<file path="src/rtl/muldiv_seq.sv">
// Iterative HI/LO unit: shift-add multiply, optional restoring divide (`define MULDIV_DIV_EN), mthi/mtlo.
// Latency: mult/div result and done WIDTH+2 cycles after the start edge, div-by-zero after 1, mthi/mtlo at the start edge.
// Backpressure: none; start is honoured only in IDLE and dropped while busy or in FIX.
module muldiv_seq #(
  parameter int WIDTH = 32
) (
  input  logic             clk,
  input  logic             reset,
  input  logic             start,
  input  logic [1:0]       op,
  input  logic [1:0]       sign,
  input  logic [WIDTH-1:0] A,
  input  logic [WIDTH-1:0] B,
  output logic [WIDTH-1:0] HI,
  output logic [WIDTH-1:0] LO,
  output logic             busy,
  output logic             done
);

  localparam int CW = $clog2(WIDTH + 1);
  localparam logic [1:0] OP_MULT = 2'b00;
  localparam logic [1:0] OP_DIV  = 2'b01;
  localparam logic [1:0] OP_MTHI = 2'b10;

  typedef enum logic [1:0] {
    IDLE = 2'd0,
    MUL  = 2'd1,
`ifdef MULDIV_DIV_EN
    DIV  = 2'd2,
`endif
    FIX  = 2'd3
  } state_t;

  state_t             state;
  logic [CW-1:0]      stepCnt;
  logic [2*WIDTH-1:0] acc;    // mult: {partial product, multiplier}; div: {remainder, dividend->quotient}
  logic [WIDTH-1:0]   opB;    // multiplicand or divisor magnitude
  logic               negLo;  // product / quotient must be negated

  logic               sgn;
  logic               unusedSign;
  logic [WIDTH-1:0]   magA;
  logic [WIDTH-1:0]   magB;
  logic               stepDone;
  logic [WIDTH:0]     mulSum;
  logic [2*WIDTH-1:0] mulNext;
  logic [2*WIDTH-1:0] mulFix;

  assign sgn        = sign[1];
  assign unusedSign = sign[0];
  assign magA       = (sgn && A[WIDTH-1]) ? -A : A;
  assign magB       = (sgn && B[WIDTH-1]) ? -B : B;
  // One extra cycle after the last step lets FIX load the sign-corrected result.
  assign stepDone   = (stepCnt == CW'(WIDTH));
  assign mulSum     = {1'b0, acc[2*WIDTH-1:WIDTH]} + (acc[0] ? {1'b0, opB} : '0);
  assign mulNext    = {mulSum, acc[WIDTH-1:1]};
  assign mulFix     = negLo ? -acc : acc;

`ifdef MULDIV_DIV_EN
  logic               negHi;  // remainder takes the dividend's sign
  logic [WIDTH:0]     divTrial;
  logic [2*WIDTH-1:0] divNext;
  logic [WIDTH-1:0]   quoFix;
  logic [WIDTH-1:0]   remFix;

  assign divTrial = {acc[2*WIDTH-1:WIDTH], acc[WIDTH-1]} - {1'b0, opB};
  assign divNext  = divTrial[WIDTH] ? {acc[2*WIDTH-2:0], 1'b0}
                                    : {divTrial[WIDTH-1:0], acc[WIDTH-2:0], 1'b1};
  assign quoFix   = negLo ? -acc[WIDTH-1:0] : acc[WIDTH-1:0];
  assign remFix   = negHi ? -acc[2*WIDTH-1:WIDTH] : acc[2*WIDTH-1:WIDTH];
`endif

  always_ff @(posedge clk or posedge reset) begin
    if (reset) begin
      state   <= IDLE;
      stepCnt <= '0;
      acc     <= '0;
      opB     <= '0;
      negLo   <= 1'b0;
`ifdef MULDIV_DIV_EN
      negHi   <= 1'b0;
`endif
      HI      <= '0;
      LO      <= '0;
      busy    <= 1'b0;
      done    <= 1'b0;
    end else begin
      done <= 1'b0;
      case (state)
        IDLE: begin
          if (start) begin
            stepCnt <= '0;
            case (op)
              OP_MULT: begin
                acc   <= {{WIDTH{1'b0}}, magB};
                opB   <= magA;
                negLo <= sgn && (A[WIDTH-1] ^ B[WIDTH-1]);
                busy  <= 1'b1;
                state <= MUL;
              end
              OP_DIV: begin
`ifdef MULDIV_DIV_EN
                if (B == '0) begin
                  HI    <= A;
                  LO    <= '1;
                  done  <= 1'b1;
                  state <= FIX;
                end else begin
                  acc   <= {{WIDTH{1'b0}}, magA};
                  opB   <= magB;
                  negLo <= sgn && (A[WIDTH-1] ^ B[WIDTH-1]);
                  negHi <= sgn && A[WIDTH-1];
                  busy  <= 1'b1;
                  state <= DIV;
                end
`endif
              end
              OP_MTHI: HI <= A;
              default: LO <= A;
            endcase
          end
        end
        MUL: begin
          if (stepDone) begin
            {HI, LO} <= mulFix;
            done     <= 1'b1;
            busy     <= 1'b0;
            state    <= FIX;
          end else begin
            acc     <= mulNext;
            stepCnt <= stepCnt + CW'(1);
          end
        end
`ifdef MULDIV_DIV_EN
        DIV: begin
          if (stepDone) begin
            HI    <= remFix;
            LO    <= quoFix;
            done  <= 1'b1;
            busy  <= 1'b0;
            state <= FIX;
          end else begin
            acc     <= divNext;
            stepCnt <= stepCnt + CW'(1);
          end
        end
`endif
        FIX:     state <= IDLE;
        default: state <= IDLE;
      endcase
    end
  end

endmodule

</file>
<file path="config.mk">
export PLATFORM = asap7
export DESIGN_NAME = muldiv_seq
export DESIGN_NICKNAME = d
export VERILOG_FILES = /design/src/rtl/muldiv_seq.sv
export SDC_FILE = /design/constraint.sdc
export NUM_CORES = 1
export LEC_CHECK = 0
export BUFFER_PORTS_ARGS = -buffer_cell BUFx2_ASAP7_75t_R
export CAP_MARGIN = 25
export CELL_PAD_IN_SITES_DETAIL_PLACEMENT = 0
export CELL_PAD_IN_SITES_GLOBAL_PLACEMENT = 2
export CORE_MARGIN = 1
export CORE_UTILIZATION = 37
export CORNER = BC
export DETAILED_ROUTE_END_ITERATION = 12
export PLACE_DENSITY = 0.89
export SLEW_MARGIN = 20
export SYNTH_ARGS = -nofsm -noshare
export SYNTH_HDL_FRONTEND = slang
export SYNTH_SLANG_ARGS = --single-unit
</file>
<file path="constraint.sdc">
# times in ps, capacitances in fF
create_clock -name clk -period 338 [get_ports clk]
set_input_delay 50.7 -clock clk [delete_from_list [all_inputs] [get_ports clk]]
set_output_delay 50.7 -clock clk [all_outputs]
set_load 2 [all_outputs]
</file>
==> metrics.txt, run 1 <==
status complete, but fails checks; failing checks negative setup slack; Worst Hold Class in -> async; Initial Utilization 37.4%; worst-path cell chain BUFx6f, BUFx6f, OR2x2, XOR2x2, AND2x2, OA211x2, AND2x2, AO221x1, OR4x1, NAND3x1; Gate power share 66.1%; Die Height 25.9 um; initial DRC count 402; Post-Layout Cell Count 2,048; P_sw 3590 uW; adder-cell share of the synthesized area 0.838%; overall routing resource usage 10.4%; hold buffer count at CTS 0; CTS root buffer BUFx8; routability cong. 0.616; worst vdd ir 8270 uV; final hold viol count 0; Final Max Tran Viols 0; Detail Route Antenna Nets 0; Antenna Cells 0; routed vias/inst 8.18; final worst setup slack -2.05 ps; Max Cap Violations 0; largest net degree at the start of global routing 51; critical path startpoint category register; Syn Inst Count 1,603; Yosys warnings 1; Crit-path slowest cell DFFASRHQNx1; final core occ 42.2%; number of global-route vias before repair 14.6k; worst-margin pin slew 183 ps; residual DRC count 0; post-synthesis simple-gate area fraction 21.2%; P_int 4790 uW; largest family of logic cells by synthesized area compound AO/OA/AOI/OAI gates; Worst EP arrival 386 ps; Nets 1,933; Worst-Skew Late Latency 64 ps; PortBufs 135; Routed WL 5860 um; die width 25.9 um; cell area after synthesis 212 um^2; minimum clock period after layout 340 ps; Die ar. 673 um^2; Slew HR 42.9%; leakage 0.139 uW; Max clock buf depth 2; synthesized area per cell 0.132 um^2; DP HPWL 4590 um; Wirelength per Cell 2.86 um; Area growth syn-to-layout 12.7%; count of clock tree sinks 171; Vias 16.8k; share of cells above drive strength 1 40.0%; crit-path max FO 47; Sequential Power Share 23.5%; TritonRoute pass-1 iters 4; dpl cells 2,018; Max Clk Rate 2.94 GHz; RSZ-0062 raised after global routing no; CTS tree done; Clock transition at path regs 12 ps; FF+latch count, synth 171; crit end category register; Worst Setup Path Type reg -> reg; Clk network pwr share 10.4%; required time of the critical path 384 ps; period utilization 101%; compound-gate portion of the synthesized area 27.2%; # IOs 137; first-pass GRT wire length 8630 um; Netlist cell types 45; Placeable Area 567 um^2; power per cell area 35,100 nW/um^2; Rows 88; clk_skew 7.16 ps; most frequent cells in the layout DFFASRHQNx1, TIEHIx1, BUFx2; total grt overflow 0; register area share after synthesis 30.6%; H-tree depth 4; xor/xnor share of the synthesized area 13.2%; switch share 42.9%; Post-synth ARST share 100%; Largest stage delay, worst path 46 ps; Inserted Clock Buffers 17; Synth Flop Type DFFASRHQNx1; Final setup viols 2
-- cell type report --
| type | count | area [um^2] |
|---|---|---|
| sequential | 171 | 64.8 |
| inverter | 117 | 5.19 |
| timing repair buffer | 203 | 16.3 |
| tap | 176 | 5.13 |
| fill | 2815 | 328 |
| tie | 171 | 7.48 |
| multi-input combinational | 1180 | 133 |
| clock inverter | 10 | 1.60 |
| clock buffer | 20 | 5.83 |
-- registers in the layout (all words and copies together) (netlist names), 2 cells and up --
| register | flops |
|---|---|
| HI | 32 |
| opB | 32 |
| stepCnt | 6 |
| acc | 64 |
| state | 2 |
| LO | 32 |
-- path summary, 6_finish.rpt --
kind / end / startpoint / slack [ps] / depth (start not counted)
min in group clk: opB[0]$_DFFE_PP0P_ / A[0] / 8 / 2
max reg2reg: acc[60]$_DFFE_PP0P_ / acc[0]$_DFFE_PP0P_ / -2 / 10
max in group asynchronous: acc[49]$_DFFE_PP0P_ / reset / 244 / 3
max: acc[60]$_DFFE_PP0P_ / acc[0]$_DFFE_PP0P_ / -2 / 10
min: LO[22]$_DFFE_PP0P_ / reset / 5 / 2
min reg2reg: LO[2]$_DFFE_PP0P_ / LO[2]$_DFFE_PP0P_ / 40 / 1
-- worst max-delay path, delay by kind of cell (launching register included) --
kind / cells / cell delay [ps]
AND/OR/NAND/NOR: 5 / 114
buffers and inverters: 2 / 42
flip-flops: 1 / 46
AO/OA/AOI/OAI: 2 / 54
XOR/XNOR: 1 / 21
-- cells in the mapped netlist (39+ instances only) --
cell         number  area [um^2]
AND2x2           60         5.25
AND3x1           43         3.76
AND4x1           55         5.61
AO21x1          118         10.3
AOI21x1          73         8.51
BUFx2           133         9.70
DFFASRHQNx1     171         64.8
INVx1           117         5.12
NAND2x1         105         9.19
NOR2x1           59         5.16
OA211x2          81         9.45
OA21x2          114         11.6
OR2x2            39         3.41
OR3x1            76         6.65
XNOR2x2         113         18.1
XOR2x2           60         9.62
-- layer usage --
metal,wire (um),share of wire [%],track usage (%),vias up
M1,-,-,-,5985
M2,2240,38,24.8,9531
M3,2820,48,20.5,1124
M4,688,12,3.64,113
M5,112,1.9,1.90,0
M6,0,0,0,0
M7,0,0,0,-
-- power groups by stage --
stage               clock [uW]  sequential [uW]  combinational, uW
floorplan                    0             1670               5040
global placement             0             1970               5450
detailed placement           0             1980               5480
CTS                        881             1960               5490
global route               907             2000               5730
finish                     874             1970               5540
-- logic make-up (layout without fill, tap and decap cells) --
| family | after synthesis | count (layout) |
|---|---|---|
| other | 1 | 171 |
| DFF | 171 | 171 |
| adders and majority gates | 13 | 13 |
| buffers and inverters | 251 | 350 |
| xor gates and xnor gates | 174 | 174 |
| AOI/OAI and AO/OA | 508 | 508 |
| and+or+nand+nor | 485 | 485 |
-- timing repair --
item / 4_1_cts / 5_1_grt
endpoints found under the setup margin: 0 / 2
setup buffers: 0 / 0
gates resized for setup: 0 / 3
-- through the flow --
step	setup WS [ps]	setup TNS (ps)	total power (uW)	hold WS [ps]	instance area, um^2
global placement	13.7	0	7420	39.3	231
detailed placement	13.7	0	7460	39.4	231
CTS	11.4	0	8340	4.03	239
finish	-2.05	-2.67	8380	4.75	239
global route	0.117	0	8640	4.86	239
floorplan	-2.93	-2.93	6710	38.0	220
Power figures use the tool's default switching activity.
==> run 2, diff against run 1 <==
--- a/config.mk
+++ b/config.mk
@@ -14,6 +14,8 @@
 export CORNER = BC
 export DETAILED_ROUTE_END_ITERATION = 12
 export PLACE_DENSITY = 0.89
+export RECOVER_POWER = 25
+export SKIP_LAST_GASP = 1
 export SLEW_MARGIN = 20
 export SYNTH_ARGS = -nofsm -noshare
 export SYNTH_HDL_FRONTEND = slang
==> constraint.sdc (replaced) <==
# times in ps, capacitances in fF
create_clock -name clk -period 290 [get_ports clk]
set_input_delay 43.5 -clock clk [delete_from_list [all_inputs] [get_ports clk]]
set_output_delay 43.5 -clock clk [all_outputs]
set_load 2 [all_outputs]
==> metrics.txt, run 2 (synthesis gave the netlist of run 1 again) <==
RSZ-0062 raised after global routing yes; clk_skew 7.88 ps; Final setup viols 30; Max Cap Violations 1; failing checks max-capacitance violations, max-slew violations, negative setup slack; leakage 0.151 uW; Hold Path Stages 3; r2r setup slk -19 ps; worst r2r src acc[0]$_DFFE_PP0P_; CTS tree done; critical path startpoint category register; Wirelength per Cell 2.82 um; Max Clk Rate 3.23 GHz; Post-Layout Cell Count 2,192; power per cell area 41,700 nW/um^2; worst-path cell chain BUFx6f, BUFx3, BUFx6f, AND5x2, AND4x2, AND4x1, AND4x1, AND4x2, AO21x1, XOR2x2, OA21x2; Seq. cell area 64.8 um^2; Die Height 25.9 um; Antenna Cells 0; residual DRC count 0; Vias 17.7k; max FFs per register 64; PortBufs 135; Worst Setup Slack post-DPL -14.6 ps; minimum clock period after layout 309 ps; Nets 2,075; Worst EP arrival 355 ps; period utilization 107%; # IOs 137; status complete, but fails checks; Max clock buf depth 2; Hold EP opB[30]$_DFFE_PP0P_; die width 25.9 um; Worst Hold Class in -> reg; Crit-path slowest cell DFFASRHQNx1; final worst setup slack -19.4 ps; DP HPWL 4830 um; Area growth syn-to-layout 19.4%; share of cells above drive strength 1 45.0%; Die ar. 673 um^2; worst vdd ir 12,100 uV; R2R Path End HI[30]$_DFFE_PP0P_; first-pass GRT wire length 9070 um; final instance area 253 um^2; setup TNS -287 ps; routed vias/inst 8.08; worst-margin pin slew 423 ps; crit-path leading delay family simple AND/OR/NAND/NOR gates; commonest non-fill, non-tap cell in the layout BUFx3; total grt overflow 0; overall routing resource usage 11.0%; crit end category register; placed cell areas 242 um^2; H-tree depth 4; Min-Delay Startpoint A[30]; R2R cell count 11; initial DRC count 393; Largest stage delay, worst path 42 ps; Worst Setup Path Type reg -> reg; Slew HR -32.3%; Clock transition at path regs 11 ps; largest net degree at the start of global routing 59; crit-path max FO 6; Final Max Tran Viols 59; Routed WL 6190 um; Placeable Area 567 um^2; TritonRoute pass-1 iters 4; routability cong. 0.611; Worst-Skew Late Latency 65 ps; number of global-route vias before repair 15.4k; Largest Register acc; required time of the critical path 336 ps; count of clock tree sinks 171; final core occ 44.7%; most frequent cells in the layout BUFx3, DFFASRHQNx1, TIEHIx1; CP bufs+invs 3; Detail Route Antenna Nets 0; Initial Utilization 37.4%; Inserted Clock Buffers 17; final hold viol count 0; multi-input logic area 134 um^2; Rows 88; dpl cells 2,135; Fill cells 2,811; CTS root buffer BUFx8
==> run 2: worst max-delay path by stage <==
| stage | endpoint | cells past startpoint | start | slack (ps) |
|---|---|---|---|---|
| 2_1_floorplan | acc[51]$_DFFE_PP0P_ | 15 | acc[0]$_DFFE_PP0P_ | -48 |
| 3_3_place_gp | opB[30]$_DFFE_PP0P_ | 9 | A[3] | -14 |
| 3_5_place_dp | opB[30]$_DFFE_PP0P_ | 9 | A[3] | -15 |
| 4_1_cts | acc[51]$_DFFE_PP0P_ | 13 | acc[0]$_DFFE_PP0P_ | -13 |
| 5_1_grt | acc[51]$_DFFE_PP0P_ | 13 | acc[0]$_DFFE_PP0P_ | -23 |
| 6_report | HI[30]$_DFFE_PP0P_ | 11 | acc[0]$_DFFE_PP0P_ | -19 |
==> run 2: report_power, final <==
| part | total (uW) | leakage (uW) | switching (uW) | internal, uW |
|---|---|---|---|---|
| clock | 1090 | 0.00720 | 424 | 665 |
| sequential | 2170 | 0.0204 | 553 | 1620 |
| combinational | 7300 | 0.124 | 3400 | 3900 |
| total | 10600 | 0.151 | 4380 | 6180 |
==> run 2: per-stage QoR <==
stage / hold WS (ps) / total power (uW)
after floorplan: 38.0 / 7820
after global placement: 39.4 / 9210
after detailed placement: 39.6 / 9260
after CTS: 5.67 / 10400
after global routing: 7.28 / 10900
final: 10.8 / 10600
==> run 2: final cells by class <==
class	instances	area share, %
multi-input cells	1180	52.8
well taps	176	2.03
clock buffers	23	2.58
flip-flops and latches	171	25.6
clock inverters	9	0.432
repair buffers	345	11.6
inverters	117	2.04
tie cells	171	2.95
==> run 2: worst register-to-register path, stage delays in order, from the launching register on <==
cell and delay, ps:
DFFASRHQNx1 42, BUFx6f 17, BUFx3 15, BUFx6f 11, AND5x2 23, AND4x2 30, AND4x1 28, AND4x1 30
AND4x2 35, AO21x1 20, XOR2x2 26, OA21x2 15
==> run 2: what timing repair did <==
action | in CTS | in global routing
pin swaps | 11 | 24
setup buffers | 6 | 15
endpoints found under the hold margin | 1 | 0
gates cloned | 1 | 1
hold buffers | 2 | 0
resized for setup | 14 | 14
setup endpoints to repair | 15 | 34
==> run 2: layer usage <==
| metal | global-route usage [%] | up-vias | wire length [um] | share of wire (%) |
|---|---|---|---|---|
| M6 | 0 | 2 | 3 | 0.048 |
| M5 | 2.50 | 8 | 126 | 2.0 |
| M7 | 0 | - | 1 | 0.016 |
| M4 | 3.02 | 123 | 702 | 11 |
| M3 | 21.2 | 1340 | 2930 | 47 |
| M1 | - | 6270 | - | - |
| M2 | 26.9 | 9978 | 2430 | 39 |
==> run 3, diff against run 2 <==
--- a/config.mk
+++ b/config.mk
@@ -5,15 +5,16 @@
 export SDC_FILE = /design/constraint.sdc
 export NUM_CORES = 1
 export LEC_CHECK = 0
+export ABC_AREA = 1
 export BUFFER_PORTS_ARGS = -buffer_cell BUFx2_ASAP7_75t_R
 export CAP_MARGIN = 25
 export CELL_PAD_IN_SITES_DETAIL_PLACEMENT = 0
 export CELL_PAD_IN_SITES_GLOBAL_PLACEMENT = 2
 export CORE_MARGIN = 1
-export CORE_UTILIZATION = 37
+export CORE_UTILIZATION = 36
 export CORNER = BC
 export DETAILED_ROUTE_END_ITERATION = 12
-export PLACE_DENSITY = 0.89
+export PLACE_DENSITY = 0.9
 export RECOVER_POWER = 25
 export SKIP_LAST_GASP = 1
 export SLEW_MARGIN = 20
==> metrics.txt, run 3 <==
Placeable Area 659 um^2; top cell type's share of synthesized area 27.1%; final worst setup slack -0.321 ps; most frequent cells in the layout INVx1, NOR2x1, NAND2x1; switch share 50.3%; Post-synth ARST share 100%; status complete, but fails checks; DP HPWL 5480 um; routability cong. 0.632; Routed WL 6750 um; cell area after synthesis 239 um^2; P_sw 5070 uW; crit-path max FO 23; minimum clock period after layout 290 ps; worst r2r src acc[0]$_DFFE_PP0P_; initial DRC count 414; FF+latch count, synth 171; count of clock tree sinks 171; crit end category register; Sequential Power Share 21.5%; Area growth syn-to-layout 14.2%; Fill cells 3,436; Slew HR 12.7%; Die ar. 771 um^2; Max Clk Rate 3.44 GHz; Detail Route Antenna Nets 0; Clock transition at path regs 11 ps; dpl cells 2,600; die width 27.8 um; register area share after synthesis 27.1%; residual DRC count 0; Worst Setup Path Type reg -> reg; dominant cells by area after synthesis DFFASRHQNx1, NOR2x1, OAI21x1, NAND2x1, AOI21x1; commonest non-fill, non-tap cell in the layout INVx1; routed vias/inst 7.21; synthesized area per cell 0.116 um^2; # IOs 137; max FFs per register 64; final hold viol count 0; Max Cap Violations 0; H-tree depth 4; cell taking the most area after synthesis DFFASRHQNx1; leakage 0.149 uW; Worst EP arrival 335 ps; worst-margin pin slew 279 ps; share of cells above drive strength 1 23.0%; PortBufs 135; Synth top cells by count INVx1, NOR2x1, NAND2x1; Worst Setup Slack post-DPL 8.07 ps; final instance area 273 um^2; RSZ-0062 raised after global routing yes; Worst-Skew Late Latency 66 ps; required time of the critical path 335 ps; Rows 95; Die Height 27.8 um; P_int 5000 uW; Largest Register acc; Synth Flop Type DFFASRHQNx1; period utilization 100%; Final setup viols 1; CTS tree done; worst setup path start acc[0]$_DFFE_PP0P_; Nets 2,472; Antenna Cells 0; Final Max Tran Viols 0; Min-Delay Startpoint A[28]; Netlist cell types 46; Clk network pwr share 10.7%; Post-Layout Cell Count 2,651; CTS root buffer BUFx8; Wirelength per Cell 2.54 um; most frequent cell after synthesis INVx1; Hold WS 3.76 ps; largest net degree at the start of global routing 68; Syn Inst Count 2,063; Vias 19.1k; total grt overflow 0; Worst Hold Class in -> reg; TritonRoute pass-1 iters 4; power per cell area 36,900 nW/um^2; overall routing resource usage 10.6%; clk_skew 9.46 ps; number of global-route vias before repair 17.0k; placed cell areas 264 um^2; Max clock buf depth 2; worst vdd ir 10,400 uV; failing checks negative setup slack; Yosys warnings 1; first-pass GRT wire length 10000 um; Inserted Clock Buffers 17; Initial Utilization 36.3%; Gate power share 67.8%; critical path startpoint category register
## run 3: cell types whose count changed in the layout (fill, tap and decap cells not counted), moves of 60 or more
cell     before  now
INVx1       116  323
NOR2x1       54  257
OAI21x1      25  168
NAND2x1     104  220
XNOR2x2     113    3
BUFx3       181   78
OA211x2      81    9
AOI21x1      73  139
OA21x2      114   54
## run 3: cell families (layout without fill, tap and decap cells)
group / after synthesis / count (layout) / synth area share [%]
buffers and inverters: 430 / 610 / 9.42
other: 1 / 171 / 0.0183
adder cells (fa/ha/maj): 1 / 1 / 0.0854
XOR/XNOR: 58 / 58 / 3.90
AND/OR/NAND/NOR: 805 / 805 / 32.0
AO/OA/AOI/OAI: 597 / 597 / 27.4
flip-flops: 171 / 171 / 27.1
## run 3: final cells by class
class / count / area, um^2 / area share (%)
clock buffers: 26 / 6.75 / 2.47
clock inverters: 6 / 0.569 / 0.208
inverters: 338 / 15.0 / 5.51
multi-input cells: 1461 / 152 / 55.6
flip-flops and latches: 171 / 64.8 / 23.7
well taps: 238 / 6.94 / 2.54
tie cells: 171 / 7.48 / 2.74
repair buffers: 240 / 19.5 / 7.15
## run 3: worst paths after layout
kind	end	slack [ps]	depth (start not counted)
setup / recovery	acc[57]$_DFFE_PP0P_	-0.3	13
hold / removal	opB[28]$_DFFE_PP0P_	4	4
setup reg to reg	acc[57]$_DFFE_PP0P_	-0.3	13
hold reg to reg	LO[18]$_DFFE_PP0P_	40	1
max in group asynchronous	acc[2]$_DFFE_PP0P_	97	4
min in group asynchronous	opB[28]$_DFFE_PP0P_	52	3
## run 3: critical path, cell delays in order (launching register included)
cell and delay, ps:
DFFASRHQNx1 46, BUFx6f 20, BUFx6f 21, OR3x1 25
NAND2x1 20, NOR2x1 24, NAND2x1 18, NOR2x1 15
INVx1 10, NOR2x1 9, NAND2x1 11, NAND2x1 10
AND2x2 18, OAI21x1 8
## run 3: power by group through the flow
stage,logic [uW],clock network (uW),registers [uW]
2_1_floorplan,5780,0,2010
3_3_place_gp,6680,0,2180
3_5_place_dp,6720,0,2180
4_1_cts,6750,1090,2170
5_1_grt,7110,1120,2200
6_report,6830,1080,2170
## run 3: per-stage QoR
stage / setup TNS [ps] / total power (uW) / util, %
2_1_floorplan: 0 / 7790 / -
3_3_place_gp: 0 / 8860 / 40.1
3_5_place_dp: 0 / 8910 / 40.1
4_1_cts: 0 / 10000 / 41.3
5_1_grt: -13.8 / 10400 / 41.4
6_report: -0.321 / 10100 / 41.4
## run 3: timing repair
action / in CTS / in global routing
hold endpoints to repair: 19 / 0
endpoints found under the setup margin: 0 / 17
setup buffers: 0 / 10
hold buffers: 9 / 0
gates resized for setup: 0 / 7
## run 3: per-layer routing
layer | vias up | global-route usage, % | wire (um)
M2 | 10702 | 26.2 | 2700
M4 | 100 | 2.70 | 684
M7 | - | 0.196 | 14
M1 | 7173 | - | -
M3 | 1141 | 21.0 | 3250
M5 | 2 | 1.74 | 96
M6 | 2 | 0 | 0
